===== src/rtl/imager_capture_ctrl_pkg.sv =====
// Shared word-type and capture-mode encodings for the imager datapath.
package imager_capture_ctrl_pkg;

    localparam int DTYPE_WIDTH = 3;

    localparam logic [DTYPE_WIDTH-1:0] DTYPE_NONE        = 3'd0;
    localparam logic [DTYPE_WIDTH-1:0] DTYPE_FRAME_START = 3'd1;
    localparam logic [DTYPE_WIDTH-1:0] DTYPE_FRAME_END   = 3'd2;
    localparam logic [DTYPE_WIDTH-1:0] DTYPE_ROW_START   = 3'd3;
    localparam logic [DTYPE_WIDTH-1:0] DTYPE_ROW_END     = 3'd4;
    localparam logic [DTYPE_WIDTH-1:0] DTYPE_PIXEL       = 3'd5;

    localparam logic [1:0] MODE_OFF     = 2'd0;
    localparam logic [1:0] MODE_SINGLE  = 2'd1;
    localparam logic [1:0] MODE_NFRAMES = 2'd2;
    localparam logic [1:0] MODE_CONT    = 2'd3;

    typedef enum logic [1:0] {
        ST_IDLE    = 2'd0,
        ST_ARMED   = 2'd1,
        ST_CAPTURE = 2'd2
    } cap_state_t;

endpackage


===== src/rtl/imager_capture_ctrl.sv =====
// Frame capture sequencer: passes only whole frames (FRAME_START..FRAME_END)
// in single, N-frame or continuous mode, with per-frame statistics.
module imager_capture_ctrl
    import imager_capture_ctrl_pkg::*;
#(
    parameter int PIXEL_WIDTH     = 12,
    parameter int COUNT_WIDTH     = 16,
    parameter int PIX_COUNT_WIDTH = 32
) (
    input  logic                       clki,
    input  logic                       resetb,
    input  logic [1:0]                 mode,
    input  logic [COUNT_WIDTH-1:0]     num_frames,
    input  logic                       start,
    input  logic                       stop,
    input  logic                       dvi,
    input  logic [DTYPE_WIDTH-1:0]     dtypei,
    input  logic [PIXEL_WIDTH-1:0]     datai,
    output logic                       dvo,
    output logic [DTYPE_WIDTH-1:0]     dtypeo,
    output logic [PIXEL_WIDTH-1:0]     datao,
    output logic                       busy,
    output logic                       done,
    output logic [COUNT_WIDTH-1:0]     frames_captured,
    output logic [COUNT_WIDTH-1:0]     frames_dropped,
    output logic [PIX_COUNT_WIDTH-1:0] last_frame_pixels
);

    cap_state_t                 state_q, state_d;
    logic [1:0]                 mode_q;
    logic [COUNT_WIDTH-1:0]     target_q;
    logic                       stop_pending_q, stop_pending_d;
    logic [PIX_COUNT_WIDTH-1:0] pix_cnt_q;

    logic                       is_fs, is_fe, is_pix;
    logic                       fwd, accept_start, cnt_clr, fe_hit, fs_drop, seq_done, finish;
    logic [COUNT_WIDTH-1:0]     fc_inc;

    assign is_fs  = dvi && (dtypei == DTYPE_FRAME_START);
    assign is_fe  = dvi && (dtypei == DTYPE_FRAME_END);
    assign is_pix = dvi && (dtypei == DTYPE_PIXEL);
    assign fc_inc = frames_captured + 1'b1;

    // State and stop-request registers.
    always_ff @(posedge clki or negedge resetb) begin
        if (!resetb) begin
            state_q        <= ST_IDLE;
            stop_pending_q <= 1'b0;
        end else begin
            state_q        <= state_d;
            stop_pending_q <= stop_pending_d;
        end
    end

    // Next-state decode and per-cycle datapath/counter controls.
    always_comb begin
        state_d        = state_q;
        stop_pending_d = stop_pending_q;
        fwd            = 1'b0;
        accept_start   = 1'b0;
        cnt_clr        = 1'b0;
        fe_hit         = 1'b0;
        fs_drop        = 1'b0;
        seq_done       = 1'b0;
        finish         = 1'b0;
        case (state_q)
            ST_IDLE: begin
                stop_pending_d = 1'b0;
                // stop in the same cycle as start cancels the request
                if (start && !stop && (mode != MODE_OFF)) begin
                    accept_start = 1'b1;
                    state_d      = ST_ARMED;
                end
            end
            ST_ARMED: begin
                // no frame is open, so stop returns to IDLE without done
                if (stop) begin
                    state_d = ST_IDLE;
                end else if (is_fs) begin
                    fwd     = 1'b1;
                    cnt_clr = 1'b1;
                    state_d = ST_CAPTURE;
                end
            end
            ST_CAPTURE: begin
                fwd = dvi;
                if (stop) stop_pending_d = 1'b1;
                if (is_fe) begin
                    fe_hit = 1'b1;
                    finish = (mode_q == MODE_SINGLE) ||
                             ((mode_q == MODE_NFRAMES) && (fc_inc >= target_q)) ||
                             stop_pending_q || stop;
                    if (finish) begin
                        state_d        = ST_IDLE;
                        seq_done       = 1'b1;
                        stop_pending_d = 1'b0;
                    end else begin
                        state_d = ST_ARMED;
                    end
                end else if (is_fs) begin
                    // previous frame never ended: count it as aborted, restart
                    fs_drop = 1'b1;
                    cnt_clr = 1'b1;
                end
            end
            default: state_d = ST_IDLE;
        endcase
    end

    // Capture configuration latched on an accepted start.
    always_ff @(posedge clki or negedge resetb) begin
        if (!resetb) begin
            mode_q   <= MODE_OFF;
            target_q <= '0;
        end else if (accept_start) begin
            mode_q   <= mode;
            target_q <= (num_frames == '0) ? COUNT_WIDTH'(1) : num_frames;
        end
    end

    // Pixel counter for the frame currently being captured.
    always_ff @(posedge clki or negedge resetb) begin
        if (!resetb) begin
            pix_cnt_q <= '0;
        end else if (cnt_clr) begin
            pix_cnt_q <= '0;
        end else if ((state_q == ST_CAPTURE) && is_pix) begin
            pix_cnt_q <= pix_cnt_q + 1'b1;
        end
    end

    // Output stage: one-cycle forwarded word plus registered status/statistics.
    always_ff @(posedge clki or negedge resetb) begin
        if (!resetb) begin
            dvo               <= 1'b0;
            dtypeo            <= '0;
            datao             <= '0;
            busy              <= 1'b0;
            done              <= 1'b0;
            frames_captured   <= '0;
            frames_dropped    <= '0;
            last_frame_pixels <= '0;
        end else begin
            dvo  <= fwd;
            busy <= (state_d != ST_IDLE);
            done <= seq_done;
            if (fwd) begin
                dtypeo <= dtypei;
                datao  <= datai;
            end
            if (accept_start) begin
                frames_captured <= '0;
                frames_dropped  <= '0;
            end
            if (fe_hit) begin
                frames_captured   <= fc_inc;
                last_frame_pixels <= pix_cnt_q;
            end
            if (fs_drop) frames_dropped <= frames_dropped + 1'b1;
        end
    end

endmodule


===== config.mk =====
export PLATFORM = asap7
export DESIGN_NAME = imager_capture_ctrl
export DESIGN_NICKNAME = d
export VERILOG_FILES = /design/src/rtl/imager_capture_ctrl_pkg.sv /design/src/rtl/imager_capture_ctrl.sv
export SDC_FILE = /design/constraint.sdc
export NUM_CORES = 1
export LEC_CHECK = 0
export ABC_AREA = 1
export BUFFER_PORTS_ARGS = -buffer_cell BUFx2_ASAP7_75t_R
export CAP_MARGIN = 20
export CORE_ASPECT_RATIO = 1.25
export CORE_MARGIN = 1.5
export CORE_UTILIZATION = 58
export CORNER = TC
export DETAILED_ROUTE_END_ITERATION = 10
export GPL_TIMING_DRIVEN = 0
export PLACE_DENSITY = 0.82
export REMOVE_ABC_BUFFERS = 1
export SYNTH_ARGS = -nofsm -noshare
export SYNTH_HDL_FRONTEND = slang
export SYNTH_SLANG_ARGS = --single-unit

===== constraint.sdc =====
# times in ps, capacitances in fF
create_clock -name clki -period 372 [get_ports clki]
set_input_delay 37.2 -clock clki [delete_from_list [all_inputs] [get_ports clki]]
set_output_delay 37.2 -clock clki [all_outputs]
set_load 2 [all_outputs]

# Word level (Yosys, flattened, before mapping)
# Cells that the tools add are included.
# classes
add_sub_neg	3
magnitude_cmp	1
eq_ne	7
muxes	29
n_reduce_logical	19
# ops
cell	n
$mux 16	4
$mux 32	2
$add 16x1->16 const B	2
$add 32x1->32 const B	1
$ge 16x16->1	1
$logic_not 16->1	1
$mux 1	15
$reduce_bool 2->1	6
$mux 2	4
$logic_and 1x1->1	7
$pmux 1 s2	3
$pmux 2 s3	1
$eq 2x1->1 const B	2
$eq 2x2->1 const B	2
$eq 3x1->1 const B	1
$eq 3x2->1 const B	1
$eq 3x3->1 const B	1
$logic_or 1x1->1	3
$logic_not 2->1	1
$logic_not 1->1	1
# totals
ff_bits	135
in_bits	38
wordCells	72

# Longest topological paths before layout
# Gate-level depths: netlist of run 1.
# logic_depth
depth_word	10
ltp_mapped	15
depth_no_buf	15

# Worst setup path before layout of run 1
# Ideal clock, no wire load.
# synth_timing
kind	reg2reg
start	reg frames_captured[0]
end	reg busy
setup_ps	22.9
arrival_ps	335.5
required_time_ps	349.1
setup_slack_ps	13.6
path_stages_with_launch	14
n_path_buf	0
synth_period_minus_slack_ps	358.4
path_cell_list	DFFASRHQNx1 -> NOR2x2 -> NAND2x2 -> NOR3x2 -> NAND2x2 -> NOR2x1 -> XOR2x2 -> INVx1 -> OAI21x1 -> OAI21x1 -> OAI21x1 -> AOI21x1 -> AOI21x1 -> NAND2x1
# synth_between
elab_chain_cells	10
# synth_lines
item	line_no	text
start, declared	imager_capture_ctrl.sv:24	output logic [COUNT_WIDTH-1:0] frames_captured,
start signal, assigned	imager_capture_ctrl.sv:156	frames_captured <= fc_inc;
$add 16x1->16	imager_capture_ctrl.sv:42	assign fc_inc = frames_captured + 1'b1;
$ge 16x16->1	imager_capture_ctrl.sv:91	((mode_q == MODE_NFRAMES) && (fc_inc >= target_q)) ||
$logic_and 1x1->1	imager_capture_ctrl.sv:91	
$logic_or 1x1->1	imager_capture_ctrl.sv:90	finish = (mode_q == MODE_SINGLE) ||
$logic_or 1x1->1	imager_capture_ctrl.sv:91	
$logic_or 1x1->1	imager_capture_ctrl.sv:92	stop_pending_q || stop;
$mux 1	imager_capture_ctrl.sv:93	if (finish) begin
$mux 2	imager_capture_ctrl.sv:88	if (is_fe) begin
$pmux 2 s3	imager_capture_ctrl.sv:66	case (state_q)
$reduce_bool 2->1	imager_capture_ctrl.sv:145	busy <= (state_d != ST_IDLE);
end signal, assigned	imager_capture_ctrl.sv:145	
end, declared	imager_capture_ctrl.sv:22	output logic busy,
# Every way passes these cells.
# A chain may end at the register's enable or synchronous reset.

# Worst setup path in the final report of run 1
# layout_timing
start	reg frames_captured[1]
end	reg busy
# The elaborated chain is that of the path after synthesis.

==> results of run 1 <==
## what timing repair did
item | 4_1_cts | 5_1_grt
hold buffers | 59 | 8
gates resized for setup | 9 | 11
setup buffers | 7 | 32
gates cloned | 3 | 0
pin swaps | 5 | 8
endpoints found under the setup margin | 98 | 61
hold endpoints to repair | 66 | 8
## power groups by stage
| stage | combinational (uW) | sequential [uW] | clock [uW] |
|---|---|---|---|
| 6_report | 314 | 455 | 436 |
| 5_1_grt | 331 | 459 | 453 |
| 2_1_floorplan | 210 | 455 | 0 |
| 3_5_place_dp | 291 | 461 | 0 |
| 4_1_cts | 307 | 455 | 440 |
| 3_3_place_gp | 284 | 461 | 0 |
## cells by family (layout without fill, tap and decap cells)
group	Yosys count	count (layout)	synth area share
AO/OA/AOI/OAI	186	186	0.1788
XOR/XNOR	13	13	0.01953
adder cells (fa/ha/maj)	1	1	0.001212
buffers and inverters	195	427	0.08659
flip-flops	135	135	0.4727
other	1	135	0.0004040
AND/OR/NAND/NOR	273	276	0.2408
## per-stage QoR
step	setup TNS, ps	hold WS [ps]
3_5_place_dp	-9653	57.42
6_report	0	7.358
2_1_floorplan	-1856	16.04
4_1_cts	-2.881	3.225
5_1_grt	-7.987	4.260
3_3_place_gp	-8918	58.60
## flip-flops by register name, indices dropped and copies added, names as in the netlist
name and cells:
last_frame_pixels 32, pix_cnt_q 32, frames_captured 16, frames_dropped 16
target_q 16, datao 12, dtypeo 3, mode_q 2
state_q 2, busy 1, done 1, dvo 1
stop_pending_q 1
## final cells by class
class,count,area (um2),area share
sequential,135,51.18,0.3660
multi-input combinational,476,48.74,0.3486
timing repair buffer,227,17.93,0.1283
inverter,169,7.552,0.05402
tie,135,5.905,0.04224
clock buffer,23,4.505,0.03222
tap,112,3.266,0.02336
clock inverter,8,0.7290,0.005214
## synthesized netlist by cell type (all sizes together) (2+ instances only)
library cell  count
NAND2            54
INV             169
OAI21            27
AOI211            4
AND3             73
AND4              3
XOR2             13
OA211             3
AND2             27
AO32             26
AOI21            18
OR4               6
OR3               4
NOR2             81
OR2               2
AOI221            2
OR5               3
DFFASRHQN       135
NOR3              9
AO21             91
BUF              26
NAND3             7
AND5              4
OA21             12
## final timing paths
path	start	to	slack (ps)	cells past startpoint
worst max-delay path	frames_captured[1]	busy	7	14
worst min-delay path	resetb	datao[10]	7	4
worst max register to register	frames_captured[1]	busy	7	14
worst min register to register	pix_cnt_q[10]	pix_cnt_q[10]	63	1
max in group asynchronous	resetb	frames_captured[5]	286	4
min in group clki	num_frames[7]	target_q[7]	8	4
## layer usage
layer  track usage  wire, um  vias to the layer above
M7               0         0                        -
M6               0         0                        0
M5         0.03648       104                        0
M4         0.02529       226                      125
M3          0.2379      1360                      548
M2          0.2127       742                     4532
M1               -         -                     3188
## worst register-to-register path, delay by kind of cell, from the launching register on
family	cells	stage delay (ps)
simple gates	7	151
compound gates	6	97
flops	1	74
buf+inv	1	26
==> reports/summary.txt, run 1 <==
status - complete, no violations
Net Sw Power - 399.7 uW
grt ovf - 0
WP data required - 436 ps
cells after synthesis - 804
# nets final - 1,199
Die W - 15.22 um
core area - 184.5 um2
Post-DRT Antenna Nets - 0
warnings from Yosys - 1
VDD IR max - 3.266 mV
Final Max Slew Viols - 0
Worst setup EP type - register
initial core utilization - 0.5868
power share of the combinational group - 0.261
Placed Area - 125.1 um2
mapped cell area - 108.3 um2
commonest cells after routing, fill and taps aside - BUFx2, INVx1, DFFASRHQNx1, TIEHIx1, AO21x1
DR vias/cell - 6.532
Final setup viols - 0
number of buffers and inverters on the critical path - 1
switching share of total power - 0.3317
Pre-antenna DRT Iters - 4
Ant. Diodes - 0
min Tclk post-route - 365.2 ps
PD cells - 8620 nW/um2
slew of the pin with the lowest slew margin - 257.5 ps
Critical Path AT - 429 ps
clock tree buffer depth - 2
placed instance count - 1,145
DRC - 0
Design Area, Final - 139.8 um2
IO Count - 120
Internal - 805.3 uW
Port Buf Inserts - 119
first-pass GRT wire length - 3826 um
Die ar. - 278.1 um2
commonest non-fill, non-tap cell in the layout - BUFx2
final count of hold timing violations - 0
First DRT Iteration DRCs - 206
Placer Congestion - 0.5450
total number of vias - 8,393
Slowest-stage cell, CP - DFFASRHQNx1
Primary FF master, synth - DFFASRHQNx1
Skew-Pair Late Insertion Delay - 85 ps
asr flop ratio synth - 1.000
final core utilization - 0.7577
vias in the first global route - 7,840
clock skew - 7.236 ps
# H-tree levels - 4
Synth Area per Inst - 0.1347 um2
distinct cell type count after synthesis - 36
Seq pwr share - 0.378
CTS tree - built
Inserted Clock Buffers - 17
clock share of power - 0.362
final non-filler cell total - 1,285
post-DP HPWL - 1595 um
total of max-cap violations - 0
Tot Pwr - 1205 uW
Peak Freq - 2738 MHz
synth top area cells - DFFASRHQNx1, AO21x1, INVx1
crit-path leading delay family - simple AND/OR/NAND/NOR gates
clock sinks - 135
pre-CTS setup slack - -217.0 ps
critical path launch point type - register
area leader, netlist - DFFASRHQNx1
min-delay worst type - primary input to asynchronous set/reset pin
largest net degree at the start of global routing - 60
Slew Limit Headroom - 0.1953
detailed-route wire length - 2434 um
Area Growth Syn to Fin - 29.13%
Reg clk slew, reported paths - 16 ps
CP Cell Sequence - NOR2x2 > NAND2x2 > BUFx3 > NOR2x1 > NAND3x1 > NAND2x1 > NOR2x1 > OAI21x1 > OAI21x1 > AOI21x1 > OAI21x1 > AOI21x1 > AOI21x1 > NAND2x1
Total GRT Usage - 0.1057
register area share after synthesis - 0.4727
DR WL/cell - 1.894 um
Synth top area share - 0.4727
critical path peak fanout - 5
#FFs+latches synth - 135
P_leak - 0.1083 uW
# fillers - 932
Root Driver - BUFx4
row count - 56
CP peak stage delay - 74 ps
Die Y - 18.28 um
final cycle utilization of the critical path - 0.9817
CP Class - register to register
setup ws final - 6.817 ps
ratio of cells with drive above 1 in the final layout - 0.2967
No activity file was read; power rests on OpenSTA's default activity.
==> run 2: changes to the inputs <==
ABC_AREA = not set   (was 1)
==> run 2 against run 1 <==
  * The run now ends with setup timing unresolved
  * Count of clock-buffer cells in the layout decreased by 2
  * Global-route usage decreased by 0.29 points
  * First-iteration DRC count decreased by 14%
  * Die area decreased by 1.3%
  * Critical path depth decreased by 6
  * Largest cell class unchanged
==> reports/summary.txt, run 2 <==
status - finished, violations left
failing checks - setup timing
clock skew - 5.869 ps (-1.367 ps)
Die Y - 18.15 um (-0.69%)
synth top area cells - DFFASRHQNx1, AO21x1, OA21x2
# H-tree levels - 4 (unchanged)
Die W - 15.12 um (-0.66%)
first-pass GRT wire length - 3679 um (-3.8%)
Worst setup EP type - register
CP peak stage delay - 63 ps (-11 ps)
final count of hold timing violations - 0 (unchanged)
clock tree buffer depth - 2 (unchanged)
Primary FF master, synth - DFFASRHQNx1
detailed-route wire length - 2293 um (-5.8%)
P_leak - 0.1074 uW (-0.88%)
DR WL/cell - 1.858 um (-1.9%)
total number of vias - 8,262 (-1.6%)
critical path launch point type - register
area leader, netlist - DFFASRHQNx1
ratio of cells with drive above 1 in the final layout - 0.3923 (+0.09567)
PD cells - 11,850 nW/um2 (+37%)
First DRT Iteration DRCs - 178 (-14%)
asr flop ratio synth - 1.000 (unchanged)
RSZ-0062 raised after global routing - yes
commonest non-fill, non-tap cell in the layout - BUFx2
final cycle utilization of the critical path - 1.041 (+0.05953)
setup ws final - -15.33 ps (-22.15 ps)
Synth Area per Inst - 0.1420 um2 (+5.4%)
crit-path leading delay family - simple AND/OR/NAND/NOR gates
WP data required - 436 ps (about the same)
commonest cells after routing, fill and taps aside - BUFx2, DFFASRHQNx1, TIEHIx1
post-DP HPWL - 1555 um (-2.5%)
critical path peak fanout - 5 (unchanged)
Total GRT Usage - 0.1029 (-0.002876)
core area - 179.6 um2 (-2.7%)
# nets final - 1,149 (-4.2%)
# fillers - 867 (-7.0%)
min-delay worst type - primary input to asynchronous set/reset pin
total of max-cap violations - 0 (unchanged)
Port Buf Inserts - 119 (unchanged)
Ant. Diodes - 0 (unchanged)
Area Growth Syn to Fin - 29.93%
vias in the first global route - 7,596 (-3.1%)
Synth top area share - 0.4806 (+0.007895)
R2R cell count - 8 (-6)
row count - 55 (-1.8%)
Pre-antenna DRT Iters - 4 (unchanged)
min Tclk post-route - 387.3 ps (+22.15 ps)
CP Class - register to register
Root Driver - BUFx4
register area share after synthesis - 0.4806 (+0.007895)
#FFs+latches synth - 135 (unchanged)
warnings from Yosys - 1 (unchanged)
cells after synthesis - 750 (-6.7%)
Die ar. - 274.4 um2 (-1.3%)
commonest cells in the netlist - DFFASRHQNx1, INVx1, AO21x1
DR vias/cell - 6.695 (+2.5%)
Final setup viols - 8 (+8)
Inserted Clock Buffers - 17 (unchanged)
most common cell in the netlist - DFFASRHQNx1
Final Max Slew Viols - 0 (unchanged)
VDD IR max - 4.085 mV (+25%)
pre-CTS setup slack - -81.61 ps (+135.4 ps)
Slowest-stage cell, CP - DFFASRHQNx1
Tot Pwr - 1640 uW (+36%)
distinct cell type count after synthesis - 38 (+5.6%)
Slew Limit Headroom - 0.1656 (-0.02968)
Post-DRT Antenna Nets - 0 (unchanged)
Crit path depth - 8 (-6)
slew of the pin with the lowest slew margin - 267.0 ps (+9.499 ps)
Top Registers - last_frame_pixels: 32 flops, pix_cnt_q: 32 flops
Peak Freq - 2582 MHz (-5.7%)
CTS tree - built
DRC - 0 (unchanged)
Reg clk slew, reported paths - 16 ps (about the same)
final non-filler cell total - 1,234 (-4.0%)
IO Count - 120 (unchanged)
setup_tns - -43.85 ps (-43.85 ps)
CP Cell Sequence - OR4x1 > OR3x1 > OR5x1 > OR5x1 > OR3x1 > OR2x2 > XOR2x2 > AND2x2
number of buffers and inverters on the critical path - 0 (-1)
mapped cell area - 106.5 um2 (-1.6%)
grt ovf - 0 (unchanged)
Placer Congestion - 0.5461 (+0.20%)
clock sinks - 135 (unchanged)
Skew-Pair Late Insertion Delay - 85 ps (about the same)
largest net degree at the start of global routing - 54 (-10%)
initial core utilization - 0.5929 (+0.006096)
placed instance count - 1,083 (-5.4%)
Critical Path AT - 451 ps (+22 ps)
==> run 2: cell types whose count changed in the layout (fill, tap and decap cells not counted), moves of 10 or more <==
cell	previous run	this run
AND3x1	69	30
OA21x2	12	56
OR2x2	1	20
NOR2x1	73	31
AOI21x1	18	6
AO21x1	90	71
XNOR2x2	0	11
BUFx3	38	55
AO32x1	26	7
OR4x1	6	17
INVx1	159	107
OR3x1	4	37
OR4x2	0	10
==> run 2: worst paths after layout <==
| path | from | to | slack [ps] |
|---|---|---|---|
| min reg2reg | frames_dropped[10] | frames_dropped[10] | 61 |
| max reg2reg | pix_cnt_q[9] | pix_cnt_q[28] | -15 |
| max in group asynchronous | resetb | target_q[5] | 282 |
| min | resetb | pix_cnt_q[23] | 5 |
| max | pix_cnt_q[9] | pix_cnt_q[28] | -15 |
| min in group clki | datai[11] | datao[11] | 7 |
==> run 2: kinds of logic (layout without fill, tap and decap cells) <==
kind of cell,after synthesis,in the layout,synth area share
adders and majority gates,4,4,0.004929
and+or+nand+nor,253,254,0.2200
AOI/OAI and AO/OA,188,189,0.1836
other,1,135,0.0004107
xor gates and xnor gates,27,27,0.04080
DFF,135,135,0.4806
buffers and inverters,142,380,0.06969
==> run 2: timing repair <==
item / CTS / global route
setup buffers: 44 / 13
hold buffers: 60 / 0
setup endpoints to repair: 18 / 30
gates cloned: 2 / 0
gates resized for setup: 6 / 3
hold endpoints to repair: 68 / 0
pin swaps: 19 / 18
==> run 2: per-layer routing <==
layer	vias to the layer above	routed length [um]	track usage
M7	-	0	0
M6	0	0	0
M5	0	90	0.02954
M4	105	225	0.02992
M3	520	1228	0.2243
M2	4540	749	0.2161
M1	3097	-	-
==> run 2: report_power, final <==
part           leakage, uW  switching (uW)  internal (uW)
Sequential          0.0220             102            521
Combinational       0.0779             262            321
Clock              0.00742             189            244
Total                0.107             553           1090
==> run 2: final cells by class <==
| cell class | count | area, um2 | area share |
|---|---|---|---|
| tie | 135 | 5.905 | 0.04268 |
| inverter | 108 | 4.739 | 0.03425 |
| clock inverter | 11 | 1.268 | 0.009168 |
| timing repair buffer | 240 | 19.70 | 0.1424 |
| clock buffer | 21 | 4.126 | 0.02982 |
| sequential | 135 | 51.18 | 0.3699 |
| multi-input combinational | 474 | 48.25 | 0.3487 |
| tap | 110 | 3.208 | 0.02318 |
==> run 2: tightest hold or removal path: stages <==
cell and delay (ps):
BUFx2 13, BUFx2 16, BUFx4 24, BUFx24 27
==> run 2: stage by stage <==
stage	hold WS, ps	utilization	cell area (um2)
floorplan	16.04	-	109.7
global placement	57.47	0.6766	121.5
detailed placement	57.74	0.6852	123.1
CTS	2.997	0.7634	137.1
global route	2.285	0.7703	138.4
finish	4.792	0.7703	138.4
==> run 3: changes to the inputs <==
CORE_UTILIZATION = 59   (was 58)
CTS_BUF_LIST = BUFx8_ASAP7_75t_R   (was not set)
PLACE_DENSITY = 0.83   (was 0.82)
==> run 3 against run 2 <==
  * The flow still finishes with violations (setup timing)
  * Non-clock buffer count decreased by 29
  * Count of clock-buffer cells in the layout shrank 4
  * Worst setup slack worse by 0.052 ps
  * Critical path type unchanged
==> reports/summary.txt, run 3 (synthesis gave the netlist of run 2 again) <==
setup ws final - -15.38 ps (-0.05230 ps)
RSZ-0062 raised after global routing - yes
first-pass GRT wire length - 3706 um (+0.73%)
Post-DRT Antenna Nets - 0 (unchanged)
Ant. Diodes - 0 (unchanged)
row count - 55 (unchanged)
Pre-antenna DRT Iters - 3 (-1)
Die Y - 18.02 um (-0.71%)
Slew Limit Headroom - 0.1816 (+0.01593)
commonest cells after routing, fill and taps aside - BUFx2, DFFASRHQNx1, TIEHIx1
status - finished, violations left
CP Class - register to register
P_leak - 0.1047 uW (-2.5%)
WP data required - 418 ps (-18 ps)
commonest non-fill, non-tap cell in the layout - BUFx2
min-delay worst type - primary input to register
Skew-Pair Late Insertion Delay - 64 ps (-21 ps)
core area - 178.0 um2 (-0.89%)
total number of vias - 8,180 (-0.99%)
First DRT Iteration DRCs - 242 (+36%)
clock tree buffer depth - 2 (unchanged)
final count of hold timing violations - 0 (unchanged)
# nets final - 1,120 (-2.5%)
Tot Pwr - 1563 uW (-4.7%)
vias in the first global route - 7,710 (+1.5%)
slew of the pin with the lowest slew margin - 261.9 ps (-5.097 ps)
Peak Freq - 2581 MHz (about the same)
largest net degree at the start of global routing - 59 (+9.3%)
initial core utilization - 0.5982 (+0.005342)
post-DP HPWL - 1550 um (-0.28%)
Top Registers - last_frame_pixels: 32 flops, pix_cnt_q: 32 flops
PD cells - 11,540 nW/um2 (-2.6%)
pre-CTS setup slack - -84.75 ps (-3.137 ps)
DR vias/cell - 6.788 (+1.4%)
grt ovf - 0 (unchanged)
DR WL/cell - 1.920 um (+3.3%)
Root Driver - BUFx8
ratio of cells with drive above 1 in the final layout - 0.3735 (-0.01883)
Port Buf Inserts - 119 (unchanged)
clock skew - 5.564 ps (-0.3056 ps)
Total GRT Usage - 0.1044 (+0.001525)
critical path launch point type - register
Critical Path AT - 433 ps (-18 ps)
CTS tree - built
Final setup viols - 5 (-3)
# fillers - 866 (-0.12%)
IO Count - 120 (unchanged)
Area Growth Syn to Fin - 27.11%
Reg clk slew, reported paths - 17 ps (about the same)
Final Max Slew Viols - 0 (unchanged)
final cycle utilization of the critical path - 1.041 (about the same)
VDD IR max - 3.753 mV (-8.1%)
total of max-cap violations - 0 (unchanged)
Inserted Clock Buffers - 17 (unchanged)
Die W - 15.02 um (-0.68%)
Die ar. - 270.6 um2 (-1.4%)
Worst setup EP type - register
DRC - 0 (unchanged)
detailed-route wire length - 2314 um (+0.92%)
critical path peak fanout - 5 (unchanged)
clock sinks - 135 (unchanged)
# H-tree levels - 4 (unchanged)
failing checks - setup timing
min Tclk post-route - 387.4 ps (+0.05230 ps)
Placer Congestion - 0.5353 (-2.0%)
[run 3: per-layer routing]
layer	up-vias	track usage	routed length [um]
M7	-	0	0
M6	0	0	0
M5	0	0.03522	98
M4	107	0.02913	221
M3	594	0.2323	1254
M2	4439	0.2116	739
M1	3040	-	-
[run 3: critical path: stages, from the launching register on]
cell         delay (ps)
DFFASRHQNx1          63
OR4x1                42
OR3x1                42
OR5x1                51
OR5x1                44
OR3x1                41
OR2x2                31
XOR2x2               33
AND2x2               19
[run 3: final timing paths]
check | start | to | slack, ps | depth (start not counted)
setup / recovery | pix_cnt_q[4] | pix_cnt_q[28] | -15 | 8
max in group asynchronous | resetb | pix_cnt_q[1] | 252 | 3
min in group asynchronous | resetb | frames_captured[9] | 6 | 2
hold / removal | dtypei[2] | dtypeo[2] | 3 | 3
hold reg to reg | dtypeo[2] | dtypeo[2] | 59 | 1
setup reg to reg | pix_cnt_q[4] | pix_cnt_q[28] | -15 | 8
[run 3: per-stage QoR]
| step | utilization | setup TNS, ps | hold WS (ps) | cell area [um2] | std cells |
|---|---|---|---|---|---|
| after floorplan | - | -812.7 | 16.04 | 109.7 | 850 |
| after global placement | 0.6827 | -3087 | 59.17 | 121.5 | 1079 |
| final | 0.7604 | -33.01 | 2.917 | 135.4 | 1205 |
| after detailed placement | 0.6917 | -744.2 | 59.44 | 123.1 | 1084 |
| after CTS | 0.7532 | -37.02 | 1.326 | 134.1 | 1192 |
| after global routing | 0.7604 | -90.25 | -0.06188 | 135.4 | 1205 |
[run 3: final cells by class]
cell class	instances	area (um2)	share of cell area
clock buffers	17	2.974	0.02197
well taps	110	3.208	0.02370
repair buffers	211	17.70	0.1308
inverters	108	4.724	0.03490
tie cells	135	5.905	0.04362
clock inverters	15	1.487	0.01099
flip-flops and latches	135	51.18	0.3781
multi-input cells	474	48.19	0.3560
[run 3: power breakdown]
group	switching, uW	leakage, uW	internal [uW]
logic	263	0.0772	320
registers	103	0.0220	520
clock network	183	0.00553	173
total	549	0.105	1010
[run 3: timing repair]
item / 4_1_cts / 5_1_grt
endpoints found under the setup margin: 18 / 13
cloned: 2 / 0
gates resized for setup: 5 / 4
setup buffers: 53 / 13
hold endpoints to repair: 41 / 0
pin swaps: 26 / 23
hold buffers: 21 / 0
